--- src/rtl/fetch_pkg.sv ---
// Shared types and constants for the instruction-fetch buffer.
package fetch_pkg;
  localparam int XLEN = 32;
  localparam logic [XLEN-1:0] NOP_INSTR = 32'h0000_0013;

  typedef struct packed {
    logic [XLEN-1:0] pc;
    logic [XLEN-1:0] instr;
    logic            filled;
  } fetch_entry_t;
endpackage

--- src/rtl/fetch_buffer_chk.sv ---
// Protocol checker: a response must always have a drop slot or an unfilled entry.
module fetch_buffer_chk (
  input logic CLK,
  input logic reset,
  input logic rsp_valid_i,
  input logic drop_zero_i,
  input logic unfilled_zero_i
);
  // Flag responses that have no outstanding request to belong to.
  always @(posedge CLK) begin
    if (!reset) begin
      assert (!(rsp_valid_i && drop_zero_i && unfilled_zero_i));
    end
  end
endmodule

--- src/rtl/fetch_queue.sv ---
// Circular buffer of fetch entries, allocated at request time and filled by
// in-order responses; separate alloc, fill and pop pointers.
module fetch_queue
  import fetch_pkg::*;
#(
  parameter int DEPTH = 2,
  parameter int CW    = $clog2(DEPTH) + 1
) (
  input  logic            CLK,
  input  logic            reset,
  input  logic            clear_i,
  input  logic            alloc_i,
  input  logic [XLEN-1:0] alloc_pc_i,
  input  logic            fill_i,
  input  logic [XLEN-1:0] fill_data_i,
  input  logic            pop_i,
  output logic [CW-1:0]   alloc_cnt_o,
  output logic [CW-1:0]   unfilled_o,
  output fetch_entry_t    head_o
);
  localparam int PW = $clog2(DEPTH);

  fetch_entry_t  ent_q [DEPTH];
  logic [PW-1:0] tail_q;
  logic [PW-1:0] fill_q;
  logic [PW-1:0] head_q;
  logic [CW-1:0] alloc_cnt_q;
  logic [CW-1:0] unfilled_q;

  // Entry storage, pointers and occupancy counters.
  always_ff @(posedge CLK or posedge reset) begin
    if (reset) begin
      for (int i = 0; i < DEPTH; i++) begin
        ent_q[i] <= '0;
      end
      tail_q      <= '0;
      fill_q      <= '0;
      head_q      <= '0;
      alloc_cnt_q <= '0;
      unfilled_q  <= '0;
    end else if (clear_i) begin
      // Stale entries need no scrubbing: allocation rewrites the filled flag.
      tail_q      <= '0;
      fill_q      <= '0;
      head_q      <= '0;
      alloc_cnt_q <= '0;
      unfilled_q  <= '0;
    end else begin
      if (alloc_i) begin
        ent_q[tail_q].pc     <= alloc_pc_i;
        ent_q[tail_q].filled <= 1'b0;
        tail_q               <= tail_q + PW'(1);
      end
      if (fill_i) begin
        ent_q[fill_q].instr  <= fill_data_i;
        ent_q[fill_q].filled <= 1'b1;
        fill_q               <= fill_q + PW'(1);
      end
      if (pop_i) begin
        head_q <= head_q + PW'(1);
      end
      alloc_cnt_q <= alloc_cnt_q + CW'(alloc_i) - CW'(pop_i);
      unfilled_q  <= unfilled_q + CW'(alloc_i) - CW'(fill_i);
    end
  end

  assign alloc_cnt_o = alloc_cnt_q;
  assign unfilled_o  = unfilled_q;
  assign head_o      = ent_q[head_q];
endmodule

--- src/rtl/fetch_buffer.sv ---
// Instruction-fetch stage: issues imem requests for PCF, buffers in-order
// responses and drives the IF/ID register, dropping responses made stale by redirects.
module fetch_buffer #(
  parameter int                        DEPTH     = 2,
  parameter logic [fetch_pkg::XLEN-1:0] NOP_INSTR = fetch_pkg::NOP_INSTR
) (
  input  logic                        CLK,
  input  logic                        reset,
  input  logic [fetch_pkg::XLEN-1:0]  PCF,
  input  logic                        PCSrcE,
  output logic                        pc_en,
  output logic                        imem_req_valid,
  output logic [fetch_pkg::XLEN-1:0]  imem_req_addr,
  input  logic                        imem_req_ready,
  input  logic                        imem_rsp_valid,
  input  logic [fetch_pkg::XLEN-1:0]  imem_rsp_data,
  input  logic                        StallD,
  input  logic                        FlushD,
  output logic [fetch_pkg::XLEN-1:0]  InstrD,
  output logic [fetch_pkg::XLEN-1:0]  PCD,
  output logic [fetch_pkg::XLEN-1:0]  PCPlus4D,
  output logic                        ValidD
);
  import fetch_pkg::*;

  localparam int CW = $clog2(DEPTH) + 1;

  logic [CW-1:0]   alloc_cnt_s;
  logic [CW-1:0]   unfilled_s;
  fetch_entry_t    head_s;
  logic [CW:0]     inflight_s;
  logic            issue_ok_s;
  logic            accept_s;
  logic            rsp_drop_s;
  logic            fill_s;
  logic            head_vld_s;
  logic            pop_s;
  logic [CW-1:0]   drop_cnt_q;
  logic [CW-1:0]   drop_cnt_d;
  logic            valid_q;
  logic [XLEN-1:0] instr_q;
  logic [XLEN-1:0] pc_q;
  logic [XLEN-1:0] pc4_q;

  // Registered counts only: a same-cycle pop does not free a slot for issue.
  assign inflight_s = {1'b0, alloc_cnt_s} + {1'b0, drop_cnt_q};
  assign issue_ok_s = !PCSrcE && (inflight_s < (CW+1)'(DEPTH));

  assign imem_req_valid = !reset && issue_ok_s;
  assign imem_req_addr  = PCF;
  assign accept_s       = imem_req_valid && imem_req_ready;
  assign pc_en          = !reset && (accept_s || PCSrcE);

  assign rsp_drop_s = imem_rsp_valid && (drop_cnt_q != '0);
  assign fill_s     = imem_rsp_valid && (drop_cnt_q == '0) && (unfilled_s != '0);
  assign head_vld_s = (alloc_cnt_s != '0) && head_s.filled;
  assign pop_s      = !PCSrcE && !FlushD && !StallD && head_vld_s;

  // On redirect every outstanding request becomes a drop, minus any response consumed now.
  always_comb begin
    drop_cnt_d = drop_cnt_q;
    if (PCSrcE) begin
      drop_cnt_d = drop_cnt_q + unfilled_s - CW'(rsp_drop_s || fill_s);
    end else if (rsp_drop_s) begin
      drop_cnt_d = drop_cnt_q - CW'(1);
    end else begin
      drop_cnt_d = drop_cnt_q;
    end
  end

  fetch_queue #(
    .DEPTH (DEPTH),
    .CW    (CW)
  ) u_queue (
    .CLK         (CLK),
    .reset       (reset),
    .clear_i     (PCSrcE),
    .alloc_i     (accept_s),
    .alloc_pc_i  (PCF),
    .fill_i      (fill_s),
    .fill_data_i (imem_rsp_data),
    .pop_i       (pop_s),
    .alloc_cnt_o (alloc_cnt_s),
    .unfilled_o  (unfilled_s),
    .head_o      (head_s)
  );

  // Drop counter and IF/ID register with redirect > flush > stall > load priority.
  always_ff @(posedge CLK or posedge reset) begin
    if (reset) begin
      drop_cnt_q <= '0;
      valid_q    <= 1'b0;
      instr_q    <= NOP_INSTR;
      pc_q       <= '0;
      pc4_q      <= '0;
    end else begin
      drop_cnt_q <= drop_cnt_d;
      if (PCSrcE || FlushD) begin
        valid_q <= 1'b0;
        instr_q <= NOP_INSTR;
      end else if (StallD) begin
        valid_q <= valid_q;
        instr_q <= instr_q;
      end else if (head_vld_s) begin
        valid_q <= 1'b1;
        instr_q <= head_s.instr;
        pc_q    <= head_s.pc;
        pc4_q   <= head_s.pc + 32'd4;
      end else begin
        valid_q <= 1'b0;
        instr_q <= NOP_INSTR;
      end
    end
  end

  assign ValidD   = valid_q;
  assign InstrD   = instr_q;
  assign PCD      = pc_q;
  assign PCPlus4D = pc4_q;

  fetch_buffer_chk u_chk (
    .CLK             (CLK),
    .reset           (reset),
    .rsp_valid_i     (imem_rsp_valid),
    .drop_zero_i     (drop_cnt_q == '0),
    .unfilled_zero_i (unfilled_s == '0)
  );
endmodule

--- config.mk ---
export PLATFORM = asap7
export DESIGN_NAME = fetch_buffer
export DESIGN_NICKNAME = d
export VERILOG_FILES = /design/src/rtl/fetch_pkg.sv /design/src/rtl/fetch_buffer_chk.sv /design/src/rtl/fetch_queue.sv /design/src/rtl/fetch_buffer.sv
export SDC_FILE = /design/constraint.sdc
export NUM_CORES = 1
export LEC_CHECK = 0
export BUFFER_PORTS_ARGS = -buffer_cell BUFx2_ASAP7_75t_R
export CAP_MARGIN = 20
export CORE_ASPECT_RATIO = 0.75
export CORE_MARGIN = 1
export CORE_UTILIZATION = 40
export CORNER = BC
export CTS_CLUSTER_SIZE = 14
export DETAILED_ROUTE_END_ITERATION = 6
export GPL_ROUTABILITY_DRIVEN = 0
export PLACE_DENSITY = 0.68
export SKIP_CTS_REPAIR_TIMING = 1
export SLEW_MARGIN = 20
export SYNTH_ARGS = -nofsm -noshare
export SYNTH_HDL_FRONTEND = slang
export SYNTH_HIERARCHICAL = 1
export SYNTH_MINIMUM_KEEP_SIZE = 0
export SYNTH_SLANG_ARGS = --single-unit
--- constraint.sdc ---
# times in ps, capacitances in fF
create_clock -name CLK -period 330 [get_ports CLK]
set_clock_uncertainty 20 [all_clocks]
set_input_delay 33 -clock CLK [delete_from_list [all_inputs] [get_ports CLK]]
set_output_delay 33 -clock CLK [all_outputs]
set_load 5 [all_outputs]
==> After elaboration in Yosys (flattened, before gate mapping) <==
Cells that the tools add are included.
Widths: inputs -> output; s select.
{ "word_totals": {"latchBits": 0, "romBits": 0, "ff_bits": 236, "ramBits": 0, "input_bits": 71, "memories": 0} }
{ "classes": {"multipliers": 0, "magnitude_cmp": 6, "eq_ne": 1, "n_div": 0, "n_bitwise": 5, "reduce_logical": 29, "mux": 34, "n_addsub": 12, "shift": 0} }
{ "ops": {"columns": ["operator", "n"], "rows": [
  ["$bwmux 130", 4],
  ["$mux 130", 3],
  ["$demux 65 s1", 4],
  ["$mux 65", 4],
  ["$mux 32", 3],
  ["$mux 33", 1],
  ["$add 32x3->32 const B", 1],
  ["$reduce_bool 2->1", 7],
  ["$logic_and 1x1->1", 13],
  ["$mux 1", 11],
  ["$mux 2", 4],
  ["$ge 2x2->1 const B", 3],
  ["$not 1->2", 3],
  ["$sub 2x1->2", 3],
  ["$add 2x1->2", 2],
  ["$logic_not 1->1", 4],
  ["$lt 2x1->1 const B", 2],
  ["$add 1x1->1 const B", 3],
  ["$add 2x2->3", 1],
  ["$logic_or 1x1->1", 3],
  ["$lt 3x2->1 const B", 1],
  ["$reduce_and 3->1", 1],
  ["$add 2x2->2", 1],
  ["$logic_not 2->1", 1],
  ["other kinds (3)", 4]
]} }

==> Depth between registers and ports, before layout <==
Gate-level depths: netlist of run 1.
{ "logic_depth": {"depth_word": 12, "mapped_depth": 13, "depth_no_buf": 9} }

==> Hierarchy <==
Netlist of run 1, hierarchy kept.
{ "by_module_without_submodules": {"columns": ["module", "cells_per_inst", "area_per_inst_um2", "seq_area_each_um2", "n_inst"], "rows": [
  ["fetch_queue", 676, 99.392, 51.934, 1],
  ["fetch_buffer", 523, 74.052, 36.771, 1]
]} }

==> Worst setup path after synthesis of run 1 <==
OpenSTA, ideal clock, no wires.
{ "synth_timing": {"kind": "input port to output port", "from": "input reset", "to": "output pc_en", "arrival_time_ps": 294.0, "stages": 2, "path_buffers": 0, "path_slack_ps": -17.0, "required_ps": 277.0, "path_cell_list": "INVx1 -> OA21x2"} }
{ "synth_via": {"elab_chain_len": 5} }
{ "synth_lines": {"columns": ["item", "line_no", "source"], "rows": [
  ["start: declaration", "fetch_buffer.sv:8", "input logic reset,"],
  ["$logic_not 1->1 *", null, null],
  ["$logic_and 1x1->1", "fetch_buffer.sv:49", "assign imem_req_valid = !reset && issue_ok_s;"],
  ["$logic_and 1x1->1", "fetch_buffer.sv:51", "assign accept_s = imem_req_valid && imem_req_ready;"],
  ["$logic_or 1x1->1", "fetch_buffer.sv:52", "assign pc_en = !reset && (accept_s || PCSrcE);"],
  ["$logic_and 1x1->1 *", "fetch_buffer.sv:52", null],
  ["end: declaration", "fetch_buffer.sv:11", "output logic pc_en,"]
]} }
Mark *: on every way between the ends. The rest lies on a longest branch, timed or not.

==> summary.md, run 1 <==
| Metric | Value |
|---|---|
| Sequential power share | between 30% and 40% |
| Worst Setup Path Type | reg -> reg |
| Routed wire length | 3839 um |
| Final clock period utilization by the worst path | 98.55% |
| Crit end category | register |
| Min Clock Period, post-route | between 300 and 400 ps |
| Worst Path Buf+Inv | 1 |
| Worst slew margin | 28.33% |
| Peak supply drop | 0.004897 V |
| Synth top area share | about half |
| CP max stage delay | 46 ps |
| Die Area | 521.7 um2 |
| Avg WL per Cell | around 1.9 um |
| Sequential share of the synthesized area | 51.14% |
| Yosys top cell by area | DFFASRHQNx1 |
| M3 routed WL | roughly 1900 um |
| Fmax | roughly 3100 MHz |
| M2 WL | 1488 um |
| Dpl hpwl | ~2500 um |
| Sw Share | 33.35% |
| Fin nets | 1968 |
| Comb power frac | 41.4% |
| Worst-path cell chain | BUFx6f -> NAND2x1 -> OA21x2 -> AND5x2 -> AND3x1 -> AND3x4 -> AND3x1 -> OA31x2 |
| Ys Warns | 33 |
| Clk pwr share | 21.4% |
| Number of max-cap violations | 0 |
| Largest net degree at the start of global routing | 98 |
| Total power | 4358 uW |
| Cell mode on critical path | AND3x1 |
| Leakage | 0.1222 uW |
| CP Max Fanout | 39 |
| Power Internal | approximately 2900 uW |
| Height of the chip | approximately 20 um |
| I/O Pins | 202 |
| Top delay family on crit path | simple AND/OR/NAND/NOR gates |
| All-Layer GR Usage | approximately 8.1% |
| Die Wd | 26.04 um |
| Ys flop type | DFFASRHQNx1 |
| Synth area leaders | DFFASRHQNx1 (51%), OA21x2 (11%), NAND2x1 (7.1%) |
| DRC viols | 0 |
| Ys async rst share | 100.0% |
| ANT nets after route | 0 |
| CTS Buffer Depth | 3 |
| Vias in the first global route | about 11000 |
| Final std cells w/o fill | around 2000 |
| Num CTS Buffers | 20 |
| Fill count | approximately 2200 |
| Clock Tree Root | BUFx8 |
| Hold Crit Class | in -> reg |
| Clock slew at reported path FFs | 10 ps |
| Clock sink total | 234 |
| Slowest-stage cell, CP | AND3x1 |
| Pins Over Slew Limit | 0 |
| Initial DRC count | 360 |
| Setup TNS | 0 ps |
| Worst skew pair latency | 67 ps |
| Unrepaired setup endpoints after global routing | no |
| First-pass GRT wire length | between 5000 and 6000 um |
| Num rows | 66 |
| Vias | 12910 |
| CTS tree | done |
| Post-Synthesis Cell Area | 173.4 um2 |
| Post-synthesis area per instance | around 0.14 um2 |
| M4 routed wirelength | 318 um |
| Port Buffer Count | 201 |
| Post-layout util | 52.78% |
| Outcome | finished, final reports clean |
| Yosys cell types | 38 |
| Inserted Diodes | 0 |
| Final Hold Fails | 0 |
| GRT overflow | 0 |
| Inst Count DP | 1685 |
| Share of cells above drive strength 1 | 47.18% |
| Via density | 6.361 |
| Psw | 1453 uW |
| Htree depth | 1 |
| Drt pass-1 iters | 4 |
| CP Data Required Time | 362 ps |
| Number of synthesized register bits | 234 |
| Crit path arrival time | 357 ps |
| Slew @ Worst Pin | around 230 ps |
| Final setup fails | 0 |
| Placeable Area | 427.3 um2 |
| Area Overhead vs Synth | 30.02% |
| Cell count after synthesis | 1199 |
| Worst Setup Start Kind | register |
| Initial Utilization | between 40% and 50% |
| Pwr per Cell Area | 19320 mW/mm2 |
[synthesized netlist by cell type (2+ instances only)]
| master | count |
|---|---|
| AND2x2 | 17 |
| AND3x1 | 17 |
| AND3x2 | 2 |
| AND4x1 | 11 |
| AND4x2 | 4 |
| AND5x1 | 3 |
| AND5x2 | 2 |
| AO21x1 | 48 |
| AO21x2 | 27 |
| AO32x1 | 30 |
| AOI211x1 | 2 |
| AOI21x1 | 10 |
| AOI22x1 | 3 |
| BUFx12f | 4 |
| BUFx2 | 75 |
| BUFx3 | 17 |
| BUFx6f | 10 |
| DFFASRHQNx1 | 234 |
| INVx1 | 182 |
| INVx3 | 2 |
| NAND2x1 | 140 |
| NOR2x1 | 68 |
| OA21x2 | 192 |
| OAI21x1 | 6 |
| OR2x2 | 48 |
| OR3x1 | 7 |
| OR4x1 | 2 |
| TIEHIx1 | 2 |
| XNOR2x2 | 13 |
| XOR2x1 | 9 |
| XOR2x2 | 5 |
[routing by layer]
metal | global-route usage, % | vias to the layer above | part of all wire (%)
M2 | 20.22 | 7121 | 39
M4 | 2.218 | 172 | 8.3
M6 | 0 | 0 | 0
M7 | 0 | - | 0
M1 | - | 4916 | -
M3 | 15.11 | 698 | 49
M5 | 2.210 | 0 | 3.9
[sequential cells by signal, summed over array words and instances, names as in the netlist]
| register | cells |
|---|---|
| u_queue/ent_q | 130 |
| InstrD | 32 |
| PCPlus4D | 30 |
| u_queue/head_q | 1 |
| u_queue/unfilled_o | 2 |
| u_queue/tail_q | 1 |
| PCD | 32 |
| u_queue/alloc_cnt_o | 2 |
| ValidD | 1 |
| drop_cnt_q | 2 |
| u_queue/fill_q | 1 |
[cells in the final DEF (no fill, tap or decap), types with 2 or more instances in the layout]
cell	n
AO21x2	27
XNOR2x2	13
AOI211x1	2
INVx2	2
AND5x1	3
OA21x2	192
BUFx6f	10
AND2x2	17
INVx1	180
TIEHIx1	234
OR4x1	2
NAND2x1	140
AND4x1	11
DFFASRHQNx1	234
OAI21x1	6
INVx3	4
OR3x2	2
AND3x2	3
XOR2x2	5
AO21x1	48
BUFx8	3
AO32x1	30
BUFx3	17
OR2x2	48
BUFx16f	18
AND4x2	4
AOI21x1	10
OR3x1	5
AND3x1	16
BUFx2	523
AOI22x1	3
XOR2x1	9
AND5x2	2
NOR2x1	68
[path summary, 6_finish.rpt]
path | start | endpoint | slack, ps | cells past startpoint
hold / removal | imem_rsp_valid | drop_cnt_q[1]$_DFFE_PP0P_ | 3 | 5
setup / recovery | u_queue/head_q$_DFFE_PP0P_ | PCPlus4D[30]$_DFFE_PP0P_ | 5 | 8
min in group asynchronous | reset | u_queue/unfilled_o[0]$_DFF_PP0_ | 13 | 6
setup reg to reg | u_queue/head_q$_DFFE_PP0P_ | PCPlus4D[30]$_DFFE_PP0P_ | 5 | 8
hold reg to reg | PCPlus4D[6]$_DFFE_PP0P_ | PCPlus4D[6]$_DFFE_PP0P_ | 20 | 1
max in group asynchronous | reset | InstrD[1]$_DFFE_PP1P_ | 173 | 7
[tightest hold or removal path: stages]
cell and delay [ps]:
BUFx2 10, BUFx2 17, AO21x1 14, AO221x1 19, AOI21x1 6
[cell type report]
| class | instances | area (um2) | share of cell area, % |
|---|---|---|---|
| Sequential cell | 234 | 88.70 | 39.34 |
| Multi-Input combinational cell | 672 | 67.07 | 29.74 |
| Timing Repair Buffer | 550 | 41.07 | 18.21 |
| Tie cell | 234 | 10.24 | 4.539 |
| Inverter | 185 | 8.209 | 3.640 |
| Clock buffer | 21 | 6.299 | 2.793 |
| Tap cell | 132 | 3.849 | 1.707 |
| Clock inverter | 1 | 0.07290 | 0.03233 |
[through the flow]
| step | hold slack (ps) | instance area (um2) | setup slack, ps |
|---|---|---|---|
| 2_1_floorplan | 15.92 | 183.6 | 21.41 |
| 3_3_place_gp | 20.03 | 195.7 | 20.43 |
| 3_5_place_dp | 19.66 | 195.7 | 16.79 |
| 4_1_cts | -42.97 | 202.0 | 16.64 |
| 5_1_grt | 0.05941 | 225.5 | 2.462 |
| 6_report | 3.044 | 225.5 | 4.781 |
[power by group through the flow]
stage | logic [uW] | registers, uW | clock network [uW]
6_report | 1810 | 1620 | 932
5_1_grt | 1880 | 1640 | 975
4_1_cts | 1640 | 1620 | 944
3_5_place_dp | 1640 | 1640 | 0
3_3_place_gp | 1630 | 1640 | 0
2_1_floorplan | 1400 | 1630 | 0
[logic make-up after synthesis]
kind of cell	count (synthesis)	share of synthesized area [%]
simple gates	324	16.94
compound gates	321	19.13
buf+inv	291	10.16
flops	234	51.14
xor+xnor	27	2.572
other cells	2	0.05044
No activity file was read; power rests on OpenSTA's default activity.
==> inputs of run 2 (changes only) <==
- PLACE_DENSITY: 0.68 -> 0.66
- clock period: 330 -> 370 ps (I/O delays scaled with it)
==> run 2 against run 1 <==
Net effect: the run now ends with hold timing unresolved; via count fell by 0.43%; hold slack worse by 6.5 ps; clock power down 11%; die area unchanged; cell count fell by 2.1%; largest cell class unchanged.
==> summary.md, run 2 (same netlist as run 1, synthesis figures left out) <==
| Metric | Value |
|---|---|
| Vias in the first global route | 10630 |
| Initial Utilization | 40.60% |
| Inserted Diodes | 0 |
| ANT nets after route | 0 |
| Clock slew at reported path FFs | 10 ps |
| Final Hold Fails | 4 |
| Most common cell after layout, fill and taps aside | BUFx2 |
| Leakage | 0.1200 uW |
| Vias | 12850 |
| Via density | 6.471 |
| Reg2Reg Depth | 8 |
| Setup WS post-layout | 43.85 ps |
| First-pass GRT wire length | around 5600 um |
| Worst reg2reg path startpoint | u_queue/head_q$_DFFE_PP0P_ |
| R2r setup slk | ~44 ps |
| Share of cells above drive strength 1 | 45.95% |
| Drt pass-1 iters | 4 |
| Final clock period utilization by the worst path | 88.15% |
| CTS tree | done |
| Max FFs per register | between 100 and 150 |
| Die Wd | 26.04 um |
| CP Max Fanout | 40 |
| Outcome | finished with violations |
| Initial DRC count | approximately 230 |
| Pins Over Slew Limit | 0 |
| Num CTS Buffers | 20 |
| Pwr per Cell Area | 17460 mW/mm2 |
| Worst skew pair latency | 67 ps |
| CTS Buffer Depth | 3 |
| Area Overhead vs Synth | 28.17% |
| Pre-CTS setup slack | 58.41 ps |
| Failing checks | hold timing |
| Total power | 3882 uW |
| Clock sink total | 234 |
| Crit path arrival time | between 300 and 400 ps |
| Worst slew margin | between 20 and 30% |
| Post-layout util | between 50 and 60% |
| Final setup fails | 0 |
| Fmax | 3066 MHz |
| Dpl hpwl | 2453 um |
| Slew @ Worst Pin | approximately 230 ps |
| Number of max-cap violations | 0 |
| GRT overflow | 0 |
| Placeable Area | 427.3 um2 |
| I/O Pins | 202 |
| Num rows | between 60 and 70 |
| Routed wire length | 3828 um |
| Largest Register | u_queue/ent_q |
| Fin nets | 1925 |
| Height of the chip | 20.03 um |
| All-Layer GR Usage | 8.217% |
| Clock Tree Root | BUFx8 |
| Unrepaired setup endpoints after global routing | no |
| Hold Crit Class | in -> async |
| Worst Setup Start Kind | register |
| Avg WL per Cell | just under 2 um |
| Commonest cells after routing, fill and taps aside | BUFx2 (485), DFFASRHQNx1 (234), TIEHIx1 (234) |
| Port Buffer Count | between 200 and 250 |
| Largest net degree at the start of global routing | 98 |
| DRC viols | 0 |
| Critical R2R Capture | PCPlus4D[24]$_DFFE_PP0P_ |
| Min Clock Period, post-route | 326.1 ps |
| Peak supply drop | 0.004068 V |
| Worst Setup Path Type | reg -> reg |
| Setup TNS | 0 ps |
| Hold WS | -3.494 ps |
| Htree depth | 1 |
| CP Data Required Time | between 300 and 400 ps |
| Crit end category | register |
| Die Area | 521.7 um2 |
| Fill count | 2208 |
[run 2: cell count changes in the layout (fill, tap and decap cells not counted), sizes merged]
cell / previous run / this run
BUF: 571 / 528
[run 2: worst max-delay path by stage]
stage / from / to / slack [ps] / cells past startpoint
floorplan: reset / pc_en / 15 / 2
global placement: u_queue/head_q$_DFFE_PP0P_ / PCPlus4D[24]$_DFFE_PP0P_ / 60 / 8
detailed placement: u_queue/head_q$_DFFE_PP0P_ / PCPlus4D[24]$_DFFE_PP0P_ / 58 / 8
global route: u_queue/head_q$_DFFE_PP0P_ / PCPlus4D[24]$_DFFE_PP0P_ / 39 / 8
CTS: u_queue/head_q$_DFFE_PP0P_ / PCPlus4D[29]$_DFFE_PP0P_ / 54 / 8
finish: u_queue/head_q$_DFFE_PP0P_ / PCPlus4D[24]$_DFFE_PP0P_ / 44 / 8
[run 2: layout make-up]
| cell class | count | area [um2] | share of cell area [%] |
|---|---|---|---|
| Multi-Input combinational cell | 672 | 67.07 | 30.17 |
| Tie cell | 234 | 10.24 | 4.604 |
| Sequential cell | 234 | 88.70 | 39.90 |
| Clock inverter | 1 | 0.07290 | 0.03279 |
| Tap cell | 132 | 3.849 | 1.731 |
| Inverter | 185 | 8.209 | 3.693 |
| Timing Repair Buffer | 507 | 37.86 | 17.03 |
| Clock buffer | 21 | 6.299 | 2.833 |
[run 2: where the power goes]
group / internal (uW) / total (uW) / switching [uW] / leakage (uW)
clock: 480 / 834 / 354 / 0.00638
sequential: 1260 / 1450 / 183 / 0.0271
combinational: 843 / 1600 / 759 / 0.0864
total: 2580 / 3880 / 1300 / 0.120
[run 2: stage by stage]
step           hold WS [ps]  instances  area, um2
2_1_floorplan         18.00       1431      183.6
3_3_place_gp          20.60       1680      195.2
3_5_place_dp          20.45       1680      195.2
4_1_cts              -42.05       1702      201.6
5_1_grt              -3.222       1986      222.3
6_report             -3.494       1986      222.3
[run 2: worst max-delay path, stage by stage (launching register included)]
cell and delay (ps):
DFFASRHQNx1 45, BUFx6f 25, NAND2x1 21, OA21x2 22, AND5x1 34, AND3x1 44
AND3x4 34, XOR2x2 26, OA21x2 15
[run 2: layer usage]
| metal | part of all wire [%] | wire length, um | up-vias | track usage, % |
|---|---|---|---|---|
| M7 | 0 | 0 | - | 0 |
| M6 | 0 | 0 | 0 | 0 |
| M5 | 4.3 | 163 | 0 | 2.187 |
| M4 | 8.4 | 322 | 178 | 2.218 |
| M3 | 48 | 1850 | 668 | 15.65 |
| M2 | 39 | 1491 | 7176 | 20.44 |
| M1 | - | - | 4830 | - |
